<file path="src/rtl/hazard_unit_if.sv">
// Bundle between the pipeline control path and hazard_unit.
//   master : pipeline side. It drives the ID/EX/MEM/WB status and samples the requests.
//   slave  : hazard_unit. It samples the status and drives stall, flush, fwd_a/b and md_busy/md_abort.
interface hazard_unit_if #(
  parameter int unsigned REG_W = 5
);
  // ID stage
  logic             id_valid;
  logic [REG_W-1:0] id_rs;
  logic [REG_W-1:0] id_rt;
  logic             id_use_rs;
  logic             id_use_rt;
  logic             id_is_md;
  // EX stage
  logic             ex_valid;
  logic [REG_W-1:0] ex_rs;
  logic [REG_W-1:0] ex_rt;
  logic [REG_W-1:0] ex_rd;
  logic             ex_reg_write;
  logic             ex_mem_read;
  logic             ex_md_start;
  logic             ex_mispredict;
  // MEM / WB writeback info
  logic             mem_valid;
  logic             mem_reg_write;
  logic [REG_W-1:0] mem_rd;
  logic             wb_valid;
  logic             wb_reg_write;
  logic [REG_W-1:0] wb_rd;
  logic             mem_exception;
  // Requests back to the pipeline
  logic [4:0]       stall;
  logic [4:0]       flush;
  logic [1:0]       fwd_a;
  logic [1:0]       fwd_b;
  logic             md_busy;
  logic             md_abort;

  modport master (
    output id_valid, id_rs, id_rt, id_use_rs, id_use_rt, id_is_md,
    output ex_valid, ex_rs, ex_rt, ex_rd, ex_reg_write, ex_mem_read, ex_md_start, ex_mispredict,
    output mem_valid, mem_reg_write, mem_rd, wb_valid, wb_reg_write, wb_rd, mem_exception,
    input  stall, flush, fwd_a, fwd_b, md_busy, md_abort
  );

  modport slave (
    input  id_valid, id_rs, id_rt, id_use_rs, id_use_rt, id_is_md,
    input  ex_valid, ex_rs, ex_rt, ex_rd, ex_reg_write, ex_mem_read, ex_md_start, ex_mispredict,
    input  mem_valid, mem_reg_write, mem_rd, wb_valid, wb_reg_write, wb_rd, mem_exception,
    output stall, flush, fwd_a, fwd_b, md_busy, md_abort
  );
endinterface

</file>
<file path="src/rtl/hazard_unit.sv">
// Hazard detection and forwarding control for the 5-stage pipeline.
// It raises a stall or flush request, with at most one bit set in each vector.
// It selects the EX operand forwarding sources.
// It tracks the occupancy of the multi-cycle mult/div unit.
// Stage bit order in stall/flush: [4]=IF [3]=ID [2]=EX [1]=MEM [0]=WB.
// Ports:
//   clk - clock
//   rst - asynchronous reset, active-low
//   bus - hazard_unit_if.slave
//         stall, flush, fwd_a, fwd_b and md_abort are combinational.
//         md_busy is a decode of the registered mult/div state.
module hazard_unit #(
  parameter int unsigned MD_LAT = 8,
  parameter int unsigned REG_W  = 5
) (
  input  logic          clk,
  input  logic          rst,
  hazard_unit_if.slave  bus
);

  localparam int unsigned CNT_W = (MD_LAT > 1) ? $clog2(MD_LAT) : 1;

  localparam logic [4:0] REQ_NONE = 5'b00000;
  localparam logic [4:0] REQ_ID   = 5'b01000;
  localparam logic [4:0] REQ_MEM  = 5'b00010;

  localparam logic [1:0] FWD_RF  = 2'b00;
  localparam logic [1:0] FWD_MEM = 2'b01;
  localparam logic [1:0] FWD_WB  = 2'b10;

  typedef enum logic {
    MD_IDLE = 1'b0,
    MD_BUSY = 1'b1
  } md_state_e;

  md_state_e        state_q, state_d;
  logic [CNT_W-1:0] md_cnt_q, md_cnt_d;

  logic hz_load_use;
  logic hz_md_wait;
  logic mem_fwd_ok;
  logic wb_fwd_ok;

  // State register: mult/div state and remaining-cycle counter.
  always_ff @(posedge clk or negedge rst) begin
    if (!rst) begin
      state_q  <= MD_IDLE;
      md_cnt_q <= '0;
    end else begin
      state_q  <= state_d;
      md_cnt_q <= md_cnt_d;
    end
  end

  // Next-state logic. An exception in MEM kills the mult/div that is in flight.
  always_comb begin
    state_d  = state_q;
    md_cnt_d = md_cnt_q;
    case (state_q)
      MD_IDLE: begin
        if (bus.ex_valid && bus.ex_md_start && !bus.mem_exception) begin
          state_d  = MD_BUSY;
          md_cnt_d = CNT_W'(MD_LAT - 1);
        end
      end
      MD_BUSY: begin
        if (bus.mem_exception) begin
          state_d  = MD_IDLE;
          md_cnt_d = '0;
        end else if (md_cnt_q == '0) begin
          state_d  = MD_IDLE;
        end else begin
          md_cnt_d = md_cnt_q - CNT_W'(1);
        end
      end
      default: begin
        state_d  = MD_IDLE;
        md_cnt_d = '0;
      end
    endcase
  end

  // Output logic: hazard priority, forwarding selects, mult/div status.
  always_comb begin
    bus.stall    = REQ_NONE;
    bus.flush    = REQ_NONE;
    bus.fwd_a    = FWD_RF;
    bus.fwd_b    = FWD_RF;
    bus.md_busy  = (state_q == MD_BUSY);
    bus.md_abort = (state_q == MD_BUSY) && bus.mem_exception;

    // A load result is not available in time for an ID consumer. Register 0 is exempt.
    hz_load_use = bus.id_valid && bus.ex_valid && bus.ex_mem_read && bus.ex_reg_write &&
                  (bus.ex_rd != '0) &&
                  ((bus.id_use_rs && (bus.id_rs == bus.ex_rd)) ||
                   (bus.id_use_rt && (bus.id_rt == bus.ex_rd)));
    // A HI/LO user waits while the unit is busy, or while a mult/div is issuing this cycle.
    hz_md_wait  = bus.id_valid && bus.id_is_md &&
                  ((state_q == MD_BUSY) || (bus.ex_valid && bus.ex_md_start));

    if (bus.mem_exception) begin
      bus.flush = REQ_MEM;
    end else if (bus.ex_mispredict) begin
      bus.flush = REQ_ID;
    end else if (hz_load_use || hz_md_wait) begin
      bus.stall = REQ_ID;
    end

    // The younger result (MEM) wins over WB.
    mem_fwd_ok = bus.mem_valid && bus.mem_reg_write && (bus.mem_rd != '0);
    wb_fwd_ok  = bus.wb_valid && bus.wb_reg_write && (bus.wb_rd != '0);

    if (mem_fwd_ok && (bus.mem_rd == bus.ex_rs)) begin
      bus.fwd_a = FWD_MEM;
    end else if (wb_fwd_ok && (bus.wb_rd == bus.ex_rs)) begin
      bus.fwd_a = FWD_WB;
    end

    if (mem_fwd_ok && (bus.mem_rd == bus.ex_rt)) begin
      bus.fwd_b = FWD_MEM;
    end else if (wb_fwd_ok && (bus.wb_rd == bus.ex_rt)) begin
      bus.fwd_b = FWD_WB;
    end
  end

endmodule

</file>
<file path="src/flat_wrapper.sv">
// flat-port wrapper written by rule: the top's interface ports become plain ports
module hazard_unit_flat 
#(
  parameter int unsigned MD_LAT = 8,
  parameter int unsigned REG_W  = 5
)
  (clk, rst, bus_id_valid, bus_id_rs, bus_id_rt, bus_id_use_rs, bus_id_use_rt, bus_id_is_md, bus_ex_valid, bus_ex_rs, bus_ex_rt, bus_ex_rd, bus_ex_reg_write, bus_ex_mem_read, bus_ex_md_start, bus_ex_mispredict, bus_mem_valid, bus_mem_reg_write, bus_mem_rd, bus_wb_valid, bus_wb_reg_write, bus_wb_rd, bus_mem_exception, bus_stall, bus_flush, bus_fwd_a, bus_fwd_b, bus_md_busy, bus_md_abort);
  hazard_unit_if #(.REG_W(REG_W)) bus_i ();
  input  logic clk;
  input  logic rst;
  input wire logic [$bits(bus_i.id_valid)-1:0] bus_id_valid;
  input wire logic [$bits(bus_i.id_rs)-1:0] bus_id_rs;
  input wire logic [$bits(bus_i.id_rt)-1:0] bus_id_rt;
  input wire logic [$bits(bus_i.id_use_rs)-1:0] bus_id_use_rs;
  input wire logic [$bits(bus_i.id_use_rt)-1:0] bus_id_use_rt;
  input wire logic [$bits(bus_i.id_is_md)-1:0] bus_id_is_md;
  input wire logic [$bits(bus_i.ex_valid)-1:0] bus_ex_valid;
  input wire logic [$bits(bus_i.ex_rs)-1:0] bus_ex_rs;
  input wire logic [$bits(bus_i.ex_rt)-1:0] bus_ex_rt;
  input wire logic [$bits(bus_i.ex_rd)-1:0] bus_ex_rd;
  input wire logic [$bits(bus_i.ex_reg_write)-1:0] bus_ex_reg_write;
  input wire logic [$bits(bus_i.ex_mem_read)-1:0] bus_ex_mem_read;
  input wire logic [$bits(bus_i.ex_md_start)-1:0] bus_ex_md_start;
  input wire logic [$bits(bus_i.ex_mispredict)-1:0] bus_ex_mispredict;
  input wire logic [$bits(bus_i.mem_valid)-1:0] bus_mem_valid;
  input wire logic [$bits(bus_i.mem_reg_write)-1:0] bus_mem_reg_write;
  input wire logic [$bits(bus_i.mem_rd)-1:0] bus_mem_rd;
  input wire logic [$bits(bus_i.wb_valid)-1:0] bus_wb_valid;
  input wire logic [$bits(bus_i.wb_reg_write)-1:0] bus_wb_reg_write;
  input wire logic [$bits(bus_i.wb_rd)-1:0] bus_wb_rd;
  input wire logic [$bits(bus_i.mem_exception)-1:0] bus_mem_exception;
  output wire logic [$bits(bus_i.stall)-1:0] bus_stall;
  output wire logic [$bits(bus_i.flush)-1:0] bus_flush;
  output wire logic [$bits(bus_i.fwd_a)-1:0] bus_fwd_a;
  output wire logic [$bits(bus_i.fwd_b)-1:0] bus_fwd_b;
  output wire logic [$bits(bus_i.md_busy)-1:0] bus_md_busy;
  output wire logic [$bits(bus_i.md_abort)-1:0] bus_md_abort;
  assign bus_i.id_valid = bus_id_valid;
  assign bus_i.id_rs = bus_id_rs;
  assign bus_i.id_rt = bus_id_rt;
  assign bus_i.id_use_rs = bus_id_use_rs;
  assign bus_i.id_use_rt = bus_id_use_rt;
  assign bus_i.id_is_md = bus_id_is_md;
  assign bus_i.ex_valid = bus_ex_valid;
  assign bus_i.ex_rs = bus_ex_rs;
  assign bus_i.ex_rt = bus_ex_rt;
  assign bus_i.ex_rd = bus_ex_rd;
  assign bus_i.ex_reg_write = bus_ex_reg_write;
  assign bus_i.ex_mem_read = bus_ex_mem_read;
  assign bus_i.ex_md_start = bus_ex_md_start;
  assign bus_i.ex_mispredict = bus_ex_mispredict;
  assign bus_i.mem_valid = bus_mem_valid;
  assign bus_i.mem_reg_write = bus_mem_reg_write;
  assign bus_i.mem_rd = bus_mem_rd;
  assign bus_i.wb_valid = bus_wb_valid;
  assign bus_i.wb_reg_write = bus_wb_reg_write;
  assign bus_i.wb_rd = bus_wb_rd;
  assign bus_i.mem_exception = bus_mem_exception;
  assign bus_stall = bus_i.stall;
  assign bus_flush = bus_i.flush;
  assign bus_fwd_a = bus_i.fwd_a;
  assign bus_fwd_b = bus_i.fwd_b;
  assign bus_md_busy = bus_i.md_busy;
  assign bus_md_abort = bus_i.md_abort;
  hazard_unit #(.MD_LAT(MD_LAT), .REG_W(REG_W)) u_core (.clk(clk), .rst(rst), .bus(bus_i));
endmodule
</file>
<file path="config.mk">
export PLATFORM = asap7
export DESIGN_NAME = hazard_unit_flat
export DESIGN_NICKNAME = d
export VERILOG_FILES = /design/src/rtl/hazard_unit_if.sv /design/src/rtl/hazard_unit.sv /design/src/flat_wrapper.sv
export SDC_FILE = /design/constraint.sdc
export NUM_CORES = 1
export LEC_CHECK = 0
export ABC_AREA = 0
export BUFFER_PORTS_ARGS = -buffer_cell BUFx2_ASAP7_75t_R
export CORE_MARGIN = 3
export CORE_UTILIZATION = 40
export CORNER = TC
export DETAILED_ROUTE_END_ITERATION = 12
export PLACE_DENSITY = 0.85
export REMOVE_ABC_BUFFERS = 1
export SETUP_SLACK_MARGIN = 30.0
export SLEW_MARGIN = 20
export SYNTH_ARGS = -nofsm -noshare
export SYNTH_HDL_FRONTEND = slang
export SYNTH_SLANG_ARGS = --single-unit
</file>
<file path="constraint.sdc">
# times in ps, capacitances in fF
create_clock -name clk -period 370 [get_ports clk]
set_input_delay 74 -clock clk [delete_from_list [all_inputs] [get_ports clk]]
set_output_delay 74 -clock clk [all_outputs]
set_load 2 [all_outputs]
</file>
==> results.md, run 1 <==
* Total negative slack at 0 ps
* Crit Path Max Fanout at 3
* Drt drc at 0
* CTS Sinks at 4
* HP Class: primary input to asynchronous set/reset pin
* Register area share after synthesis at 13.4%
* Setup bufs post-CTS at 0
* Kind of cell adding the most delay to the critical path: simple AND/OR/NAND/NOR gates
* Fin nets at 204
* Synthesized instance count at 88
* Wire length on M3 at 164 µm
* Global route total overflow at 0
* Post-route antenna net violation count at 0
* Ant. Diodes at 0
* Avg Vias per Cell at 5.69
* Initial Util at 44.2%
* Pleak at 12.3 nW
* Placer congestion estimate at 0.503
* Core Footprint at 25.7 µm²
* Critical Path RT at 296 ps
* Largest net degree at the start of global routing at 6
* Max incr delay on CP at 42 ps
* M4 Use GR at 2.35%
* Ratio of cells with drive above 1 in the final layout at 62.9%
* Arrival time worst endpoint at 226 ps
* Synthesized flop and latch total at 4
* GRT Util Overall at 4.07%
* CP most frequent cell: BUFx2
* # Max-Cap Violations at 0
* Final period util at 81.0%
* Outcome: finished, final reports clean
* PortBufs at 59
* Post-synthesis compound-gate area fraction at 10.7%
* Sw Share at 34.9%
* Rel. slew slack at 83.6%
* Fillers at 160
* Adder-Cell Fraction of Synth Area at 0%
* Synthesized area at 11.4 µm²
* IO Pins at 67
* XOR/XNOR share of the synthesized area at 43.1%
* Cts repair resizes at 0
* Routed wl M4 at 46 µm
* CP endpoint kind: output pin
* CTS Hold Buffers Added at 0
* Post-DP HPWL at 427 µm
* Slew of the pin with the lowest slew margin at 52.5 ps
* CP max-delay cell: AND4x2
* Mean Syn Cell Area at 0.129 µm²
* Crit-path cells: BUFx2, XNOR2x1, AND3x1, AND4x2, NOR2x2, BUFx2
* Simple-gate share of the synthesized area at 24.9%
* Die W at 11.3 µm
* Root Buffer Master: BUFx2
* Unrepaired setup endpoints after global routing: no
* Synthesis warning total at 1
* Via count at 1064
* Netlist cell types at 23
* M3 Use GR at 6.75%
* Buf/Inv on CP at 2
* Commonest non-fill, non-tap cells in the layout: 62 x BUFx2, 24 x XNOR2x2, 7 x TIELOx1
* GR M2 Demand/Resource at 3.75%
* Internal Power at 0.0000487 W
* Combinational share of power at 56.9%
* CTS tree: done
* Peak supply drop at 2230 µV
* Kind of critical path: primary input to output pin
* Worst Slack Setup Final at 70.4 ps
* Initial DRT Pass Iterations at 4
* Clk pin slew, worst setup/hold paths at 9 ps
* Pwr/cell area at 4470 mW/mm²
* Overall routed net length at 439 µm
* Share of power burned in registers at 25.9%
* Clock Tree Buf Depth at 2
* Largest family of logic cells by synthesized area: XOR/XNOR gates
* Die area at 128 µm²
* Most common cell after layout, fill and taps aside: BUFx2
* Busiest grt layer: M5
* Pre-CTS setup slack at 70.7 ps
* Routed length on M2 at 65 µm
* Site Rows at 18
* Average wire per standard cell at 2.35 µm
* Slew Limit Fails at 0
* Final Hold Viols at 0
* Min cycle time layout at 300 ps
* Sw Pwr at 0.0000261 W
* Synthesis-to-layout area growth at 47.4%
* Worst skew pair latency at 34 ps
* CTS buffer count at 3
* Final Skew at 1.20 ps
* FMAX at 3340 MHz
* Global-route wire length before repair at 613 µm
* Chip height at 11.3 µm
* CP Launch Type: primary input
* Vias in the first global route at 1186
* Clock power share at 17.2%
* H-tree depth at 1
* First DRT Iteration DRCs at 9
* Final setup fails at 0
[final cells by class]
type	instances	area [µm²]	area share, %
Multi-Input combinational cell	69	8.94	53.4
Timing Repair Buffer	59	4.30	25.7
Sequential cell	4	1.52	9.06
Tap cell	36	1.05	6.27
Tie cell	11	0.481	2.87
Inverter	5	0.233	1.39
Clock buffer	3	0.219	1.31
[Yosys cell counts]
cell / number / area [µm²]
OR5x1: 3 / 0.350
BUFx2: 8 / 0.583
AOI21x1: 1 / 0.117
INVx2: 1 / 0.0583
AND2x2: 4 / 0.350
NOR2x2: 2 / 0.292
AND4x1: 2 / 0.204
XNOR2x1: 6 / 1.05
AND3x1: 6 / 0.525
AND5x1: 3 / 0.350
OAI22x1: 1 / 0.146
AO22x1: 1 / 0.131
INVx1: 4 / 0.175
NAND2x1: 5 / 0.437
OR3x1: 1 / 0.0875
TIEHIx1: 1 / 0.0437
AO21x1: 5 / 0.437
DFFASRHQNx1: 4 / 1.52
TIELOx1: 1 / 0.0437
XNOR2x2: 24 / 3.85
AOI22x1: 1 / 0.146
AND4x2: 2 / 0.233
AO32x1: 2 / 0.233
[stage by stage]
stage                     utilization, %  cell area (µm²)  hold WS (ps)  power [W]  instances
after floorplan                        -             11.2          52.8  0.0000453         89
after global placement              64.2             16.5          68.7  0.0000609        184
after detailed placement            64.2             16.5          69.2  0.0000620        184
after CTS                           65.1             16.7          31.3  0.0000751        187
after global routing                65.1             16.7          30.2  0.0000781        187
final                               65.1             16.7          32.0  0.0000749        187
[power groups by stage]
stage                     sequential [W]  clock [W]  combinational [W]
after global placement         0.0000194          0          0.0000415
after detailed placement       0.0000196          0          0.0000425
final                          0.0000194  0.0000129          0.0000426
after CTS                      0.0000194  0.0000131          0.0000426
after global routing           0.0000196  0.0000140          0.0000445
after floorplan                0.0000192          0          0.0000262
[worst paths after layout]
kind,start,endpoint,slack (ps),cells after the start
worst max-delay path,bus_mem_rd[0],bus_fwd_a[1],70,6
worst min-delay path,rst,u_core.md_cnt_q[0],32,1
worst min register to register,u_core.md_cnt_q[0],u_core.md_cnt_q[0],70,1
worst max register to register,u_core.md_cnt_q[1],u_core.md_cnt_q[1],194,4
min in group clk,u_core.md_cnt_q[0],u_core.md_cnt_q[0],70,1
max in group asynchronous,rst,u_core.bus.md_busy,324,1
[kinds of logic after synthesis]
| kind of cell | count (synthesis) |
|---|---|
| xor gates and xnor gates | 30 |
| and+or+nand+nor | 28 |
| buffers and inverters | 13 |
| AOI/OAI and AO/OA | 11 |
| DFF | 4 |
| other | 2 |
[state kept, by name, indices dropped and copies added (netlist names)]
signal,flops
u_core.md_cnt_q,3
u_core.bus.md_busy,1
[metal layers]
layer	vias to the layer above	share of wire (%)
M1	405	-
M2	486	15
M3	103	37
M4	68	10
M5	2	37
M6	0	0
M7	-	0
Note: power is estimated with default switching activity, not from simulation.
==> run 2: changes to the inputs <==
--- a/config.mk
+++ b/config.mk
@@ -5,13 +5,13 @@
 export SDC_FILE = /design/constraint.sdc
 export NUM_CORES = 1
 export LEC_CHECK = 0
-export ABC_AREA = 0
+export ABC_AREA = 1
 export BUFFER_PORTS_ARGS = -buffer_cell BUFx2_ASAP7_75t_R
 export CORE_MARGIN = 3
 export CORE_UTILIZATION = 40
 export CORNER = TC
 export DETAILED_ROUTE_END_ITERATION = 12
-export PLACE_DENSITY = 0.85
+export PLACE_DENSITY = 0.82
 export REMOVE_ABC_BUFFERS = 1
 export SETUP_SLACK_MARGIN = 30.0
 export SLEW_MARGIN = 20
==> constraint.sdc (replaced) <==
# times in ps, capacitances in fF
create_clock -name clk -period 280 [get_ports clk]
set_input_delay 56 -clock clk [delete_from_list [all_inputs] [get_ports clk]]
set_output_delay 56 -clock clk [all_outputs]
set_load 2 [all_outputs]
==> run 2 against run 1 <==
Final cell count increased by 16%. Flip-flop and latch count unchanged. Sequential power increased by 40%. Global-route usage decreased by 0.22 points. Via count increased by 5.3%. Clock skew about the same. Area after synthesis increased by 18%. Total power increased by 58%. Count of clock-buffer cells in the layout unchanged. Register-to-register slack got worse by 140 ps.
==> results.md, run 2 <==
* Avg Vias per Cell at 5.16 (-9.3%)
* Synthesized area at 13.4 µm² (+18%)
* CP Launch Type: register
* Min cycle time layout at 251 ps
* Chip height at 11.8 µm (+4.0%)
* Clk pin slew, worst setup/hold paths at 9 ps (about the same)
* Routed length on M2 at 95 µm (+46%)
* Ant. Diodes at 0 (unchanged)
* Mean Syn Cell Area at 0.121 µm² (-6.6%)
* Final setup fails at 0 (unchanged)
* Largest Register: u_core.md_cnt_q
* Pleak at 14.5 nW (+17%)
* Root Buffer Master: BUFx2
* Site Rows at 20 (+2)
* Routed wl M4 at 105 µm (+130%)
* FF-to-FF path depth at 8 (+4)
* Sw Share at 37.1% (+2.2 points)
* Crit Path Max Fanout at 2 (-1)
* First DRT Iteration DRCs at 7 (-2)
* Wire length on M3 at 173 µm (+5.5%)
* CTS buffer count at 3 (unchanged)
* Placed cell area at 18.7 µm² (+13%)
* Overall routed net length at 435 µm (-0.91%)
* Die area at 139 µm² (+8.2%)
* Slew Limit Fails at 0 (unchanged)
* Register area share after synthesis at 11.3% (-2.0 points)
* R2r endpoint: u_core.md_cnt_q[0]
* # Max-Cap Violations at 0 (unchanged)
* Synthesis-to-layout area growth at 44.7%
* Ratio of cells with drive above 1 in the final layout at 62.1% (-0.77 points)
* Pwr/cell area at 6110 mW/mm² (+37%)
* Core Footprint at 30.9 µm² (+20%)
* Slew of the pin with the lowest slew margin at 48.1 ps (-4.44 ps)
* Worst r2r src: u_core.bus.md_busy
* Initial Util at 43.3% (-0.86 points)
* CTS tree: done
* Post-synth top area share at 27.6% (-6.3 points)
* Top post-synthesis cells by count: 23 x XNOR2x2, 11 x NAND2x1, 10 x INVx1, 8 x BUFx2, 7 x XOR2x2
* Multi-input logic area at 10.6 µm² (+19%)
* Post-route antenna net violation count at 0 (unchanged)
* Finished Cell Area at 19.4 µm² (+16%)
* CTS Sinks at 4 (unchanged)
* Internal Power at 0.0000744 W (+53%)
* Largest area contributor in the netlist: XNOR2x2
* Vias in the first global route at 1276 (+7.6%)
* Top-count cell post-synth: XNOR2x2
* Initial DRT Pass Iterations at 4 (unchanged)
* Clock power share at 14.4% (-2.8 points)
* Rel. slew slack at 85.0% (+1.4 points)
* Kind of critical path: register to output pin
* Final period util at 89.6%
* Synthesized flop and latch total at 4 (unchanged)
* Sw Pwr at 0.0000440 W (+68%)
* Placer congestion estimate at 0.543 (+7.9%)
* Synthesis warning total at 1 (unchanged)
* CTS Hold Buffers Added at 0 (unchanged)
* Unrepaired setup endpoints after global routing: yes
* Drt drc at 0 (unchanged)
* Clock Tree Buf Depth at 2 (unchanged)
* Synth Flop Type: DFFASRHQNx1
* Worst Slack Setup Final at 29.0 ps (-41.4 ps)
* Critical Path RT at 224 ps (-72 ps)
* Global route total overflow at 0 (unchanged)
* DP Cell Count at 211 (+15%)
* IO Pins at 67 (unchanged)
* Combinational share of power at 62.7% (+5.8 points)
* Hold slack at 14.1 ps (-17.9 ps)
* Share of power burned in registers at 22.9% (-3.0 points)
* CP endpoint kind: output pin
* GRT Util Overall at 3.85% (-0.22 points)
* Most common cell after layout, fill and taps aside: BUFx2
* Sequential Area at 1.52 µm² (unchanged)
* Global-route wire length before repair at 642 µm (+4.7%)
* Fin nets at 230 (+13%)
* Arrival time worst endpoint at 195 ps (-31 ps)
* Top cells by area, synth: XNOR2x2 28%, DFFASRHQNx1 11%, XOR2x2 8.4%, NAND2x1 7.2%, BUFx2 4.4%
* Final Skew at 1.18 ps (-0.0234 ps)
* HP Class: primary input to asynchronous set/reset pin
* Commonest non-fill, non-tap cells in the layout: 55 x BUFx2, 23 x XNOR2x2, 11 x NAND2x1
* H-tree depth at 1 (unchanged)
* Fillers at 177 (+11%)
* Average wire per standard cell at 2.00 µm (-15%)
* Pre-CTS setup slack at 27.4 ps (-43.3 ps)
* Via count at 1120 (+5.3%)
* Max reg flops at 3 (unchanged)
* PortBufs at 59 (unchanged)
* Synthesized instance count at 111 (+26%)
* Netlist cell types at 25 (+8.7%)
* R2r setup slk at 58 ps (-135 ps)
* Post-Layout Cell Count at 217 (+16%)
* Die W at 11.8 µm (+4.0%)
* FMAX at 3980 MHz
* Final Hold Viols at 0 (unchanged)
* Largest net degree at the start of global routing at 5 (-1)
* Post-DP HPWL at 421 µm (-1.3%)
* Asr flop ratio synth at 100% (unchanged)
* Total negative slack at 0 ps (unchanged)
* Critical Path Sink: bus_stall[3]
* Critical Path Start: u_core.bus.md_busy
* Outcome: finished, final reports clean
* Peak supply drop at 3130 µV (+40%)
* Worst skew pair latency at 34 ps (about the same)
-- run 2: cell types whose count changed in the layout (fill, tap and decap cells not counted), moves of 5 or more --
cell / delta
BUFx3: +8
BUFx2: -7
XOR2x2: +7
INVx1: +6
NAND2x1: +6
XNOR2x1: -6
NOR2x1: +5
-- run 2: metal layers --
metal | GRT usage (%) | share of wire [%] | vias up
M5 | 3.54 | 14 | 0
M7 | 0 | 0 | -
M4 | 4.76 | 24 | 33
M2 | 4.40 | 22 | 543
M1 | - | - | 465
M3 | 6.87 | 40 | 79
M6 | 0 | 0 | 0
-- run 2: area by class of cell --
cell class / instances / share of cell area [%]
inverter: 12 / 3.24
multi-input combinational: 85 / 54.9
timing repair buffer: 62 / 24.4
clock buffer: 3 / 1.13
tie: 11 / 2.48
sequential: 4 / 7.83
tap: 40 / 6.02
-- run 2: power by group through the flow --
stage | clock, W | combinational (W) | sequential (W)
after floorplan | 0 | 0.0000498 | 0.0000271
after global placement | 0 | 0.0000701 | 0.0000272
after detailed placement | 0 | 0.0000714 | 0.0000275
after CTS | 0.0000172 | 0.0000735 | 0.0000271
after global routing | 0.0000187 | 0.0000779 | 0.0000272
final | 0.0000171 | 0.0000742 | 0.0000271
-- run 2: how the worst min path moves through the flow --
| stage | startpoint | endpoint |
|---|---|---|
| final | rst | u_core.bus.md_busy |
| after global routing | rst | u_core.bus.md_busy |
| after CTS | rst | u_core.bus.md_busy |
| after detailed placement | rst | u_core.md_cnt_q[0] |
| after global placement | rst | u_core.md_cnt_q[2] |
| after floorplan | rst | u_core.bus.md_busy |
-- run 2: cell families (layout without fill, tap and decap cells) --
group,count (synthesis),after routing,share of synthesized area [%]
flip-flops,4,4,11.3
other,2,11,0.654
XOR/XNOR,30,30,35.9
AO/OA/AOI/OAI,12,12,10.0
AND/OR/NAND/NOR,43,43,33.0
buffers and inverters,20,77,9.04
-- run 2: worst max-delay path, stage by stage, from the launching register on --
cell         delay [ps]
DFFASRHQNx1          73
INVx5                13
AOI21x1              11
OR3x1                31
AOI21x1              12
BUFx3                20
-- run 2: through the flow --
step | utilization [%] | power, W
2_1_floorplan | - | 0.0000769
3_3_place_gp | 60.4 | 0.0000973
3_5_place_dp | 60.4 | 0.0000990
4_1_cts | 62.1 | 0.000118
5_1_grt | 62.6 | 0.000124
6_report | 62.6 | 0.000118
-- run 2: repair_timing --
| item | CTS | global route |
|---|---|---|
| endpoints found under the hold margin | 0 | 0 |
| cloned | 0 | 0 |
| pin swaps | 3 | 7 |
| setup buffers | 3 | 0 |
| endpoints found under the setup margin | 3 | 4 |
| resized for setup | 3 | 7 |
==> run 3: changes to the inputs <==
--- a/config.mk
+++ b/config.mk
@@ -8,10 +8,10 @@
 export ABC_AREA = 1
 export BUFFER_PORTS_ARGS = -buffer_cell BUFx2_ASAP7_75t_R
 export CORE_MARGIN = 3
-export CORE_UTILIZATION = 40
+export CORE_UTILIZATION = 44
 export CORNER = TC
 export DETAILED_ROUTE_END_ITERATION = 12
-export PLACE_DENSITY = 0.82
+export PLACE_DENSITY = 0.88
 export REMOVE_ABC_BUFFERS = 1
 export SETUP_SLACK_MARGIN = 30.0
 export SLEW_MARGIN = 20
==> run 3 against run 2 <==
Routed wire length increased by 3.2%. Highest routed layer unchanged. Clock skew barely moved. Largest cell class unchanged. Final cell count is the same. Critical endpoint unchanged.
==> results.md, run 3 (synthesis gave the netlist of run 2 again) <==
* Critical Path Start: u_core.bus.md_busy
* IO Pins at 67 (unchanged)
* Overall routed net length at 449 µm (+3.2%)
* Chip height at 11.5 µm (-2.3%)
* Largest net degree at the start of global routing at 5 (unchanged)
* # Max-Cap Violations at 0 (unchanged)
* First DRT Iteration DRCs at 32 (+25)
* Synthesis-to-layout area growth at 46.8%
* Post-route antenna net violation count at 0 (unchanged)
* R2r setup slk at 51 ps (-8 ps)
* Initial DRT Pass Iterations at 2 (-2)
* Wire length on M3 at 153 µm (-12%)
* Root Buffer Master: BUFx2
* CTS buffer count at 3 (unchanged)
* Unrepaired setup endpoints after global routing: yes
* Worst skew pair latency at 34 ps (about the same)
* Placer congestion estimate at 0.480 (-12%)
* Total negative slack at 0 ps (unchanged)
* Most common cell after layout, fill and taps aside: BUFx2
* Worst r2r src: u_core.bus.md_busy
* Final period util at 89.9% (+0.27 points)
* Slew Limit Fails at 0 (unchanged)
* H-tree depth at 1 (unchanged)
* Min cycle time layout at 252 ps (+0.769 ps)
* Routed wl M4 at 120 µm (+14%)
* Worst Slack Setup Final at 28.2 ps (-0.769 ps)
* Drt drc at 0 (unchanged)
* HP Class: primary input to asynchronous set/reset pin
* Hold slack at 14.0 ps (-0.118 ps)
* Pwr/cell area at 6120 mW/mm² (+0.12%)
* Routed length on M2 at 129 µm (+36%)
* Slew of the pin with the lowest slew margin at 50.5 ps (+2.43 ps)
* CTS tree: done
* FMAX at 3970 MHz (-0.31%)
* Design Power at 0.000120 W (+1.6%)
* Core Footprint at 28.0 µm² (-9.5%)
* Final Hold Viols at 0 (unchanged)
* Kind of critical path: register to output pin
* Ant. Diodes at 0 (unchanged)
* Site Rows at 19 (-5.0%)
* Fillers at 140 (-21%)
* Clk pin slew, worst setup/hold paths at 9 ps (about the same)
* Critical Path RT at 224 ps (about the same)
* Die W at 11.5 µm (-2.3%)
* CTS Hold Buffers Added at 0 (unchanged)
* Die area at 133 µm² (-4.5%)
* Global-route wire length before repair at 664 µm (+3.4%)
* Ratio of cells with drive above 1 in the final layout at 62.6% (+0.42 points)
* Fin nets at 232 (+0.87%)
* Avg Vias per Cell at 5.30 (+2.8%)
* Crit Path Max Fanout at 2 (unchanged)
* Rel. slew slack at 84.2% (-0.76 points)
* Arrival time worst endpoint at 196 ps (about the same)
* CP endpoint kind: output pin
* Clock Tree Buf Depth at 2 (unchanged)
* CP Launch Type: register
* Final setup fails at 0 (unchanged)
* GRT Util Overall at 4.02% (+0.16 points)
* Pre-CTS setup slack at 24.9 ps (-2.50 ps)
* PortBufs at 59 (unchanged)
* Highest routing layer actually used: M5
* FF-to-FF path depth at 9 (+1)
* Vias in the first global route at 1267 (-0.71%)
* Critical Path Sink: bus_stall[3]
* Global route total overflow at 0 (unchanged)
* CTS Sinks at 4 (unchanged)
* Largest Register: u_core.md_cnt_q
* Peak supply drop at 2710 µV (-13%)
* Average wire per standard cell at 2.07 µm (+3.2%)
* R2r endpoint: u_core.md_cnt_q[1]
* Initial Util at 47.8% (+4.5 points)
* Commonest non-fill, non-tap cells in the layout: 55 x BUFx2, 23 x XNOR2x2, 11 x NAND2x1
* Pleak at 15.1 nW (+4.2%)
* Via count at 1151 (+2.8%)
* Final Skew at 1.18 ps (+0.00294 ps)
* Post-DP HPWL at 425 µm (+0.88%)
* Outcome: finished, final reports clean
* Max reg flops at 3 (unchanged)
## run 3: repair_timing
item,in CTS,in global routing
gates cloned,0,0
setup endpoints to repair,2,4
setup buffers,4,1
pin swaps,4,4
gates resized for setup,5,11
## run 3: stage by stage
step | util (%) | cells | cell area [µm²]
floorplan | - | 112 | 13.2
global placement | 66.5 | 209 | 18.6
detailed placement | 66.5 | 209 | 18.6
CTS | 68.8 | 216 | 19.2
global route | 70.2 | 217 | 19.7
finish | 70.2 | 217 | 19.7
## run 3: layout make-up
cell class                      instances  area [µm²]  area share [%]
Sequential cell                         4        1.52            7.72
Tap cell                               38        1.11            5.64
Clock buffer                            3       0.219            1.11
Tie cell                               11       0.481            2.45
Timing Repair Buffer                   64        5.07            25.8
Multi-Input combinational cell         85        10.6            54.1
Inverter                               12       0.627            3.19
## run 3: critical path: stages (launching register included)
cell and delay, ps:
DFFASRHQNx1 74, INVx5 13, AOI21x1 11, OR3x1 30, AOI21x1 12, BUFx3 20
## run 3: where the power goes
group	total, W	internal (W)	switching, W	leakage, nW
Clock	0.0000169	0.0000107	0.00000618	0.205
Combinational	0.0000763	0.0000429	0.0000333	14.2
Sequential	0.0000271	0.0000223	0.00000473	0.694
## run 3: per-layer routing
layer  vias up  GRT usage [%]
M1         469              -
M6           0              0
M2         579           6.34
M4          24           5.32
M3          79           5.91
M5           0           2.89
M7           -              0
## run 3: how the worst min path moves through the flow
stage	endpoint	slack, ps
2_1_floorplan	u_core.bus.md_busy	35
3_3_place_gp	u_core.bus.md_busy	51
3_5_place_dp	u_core.md_cnt_q[2]	51
4_1_cts	u_core.md_cnt_q[0]	13
5_1_grt	u_core.md_cnt_q[0]	14
6_report	u_core.md_cnt_q[0]	14
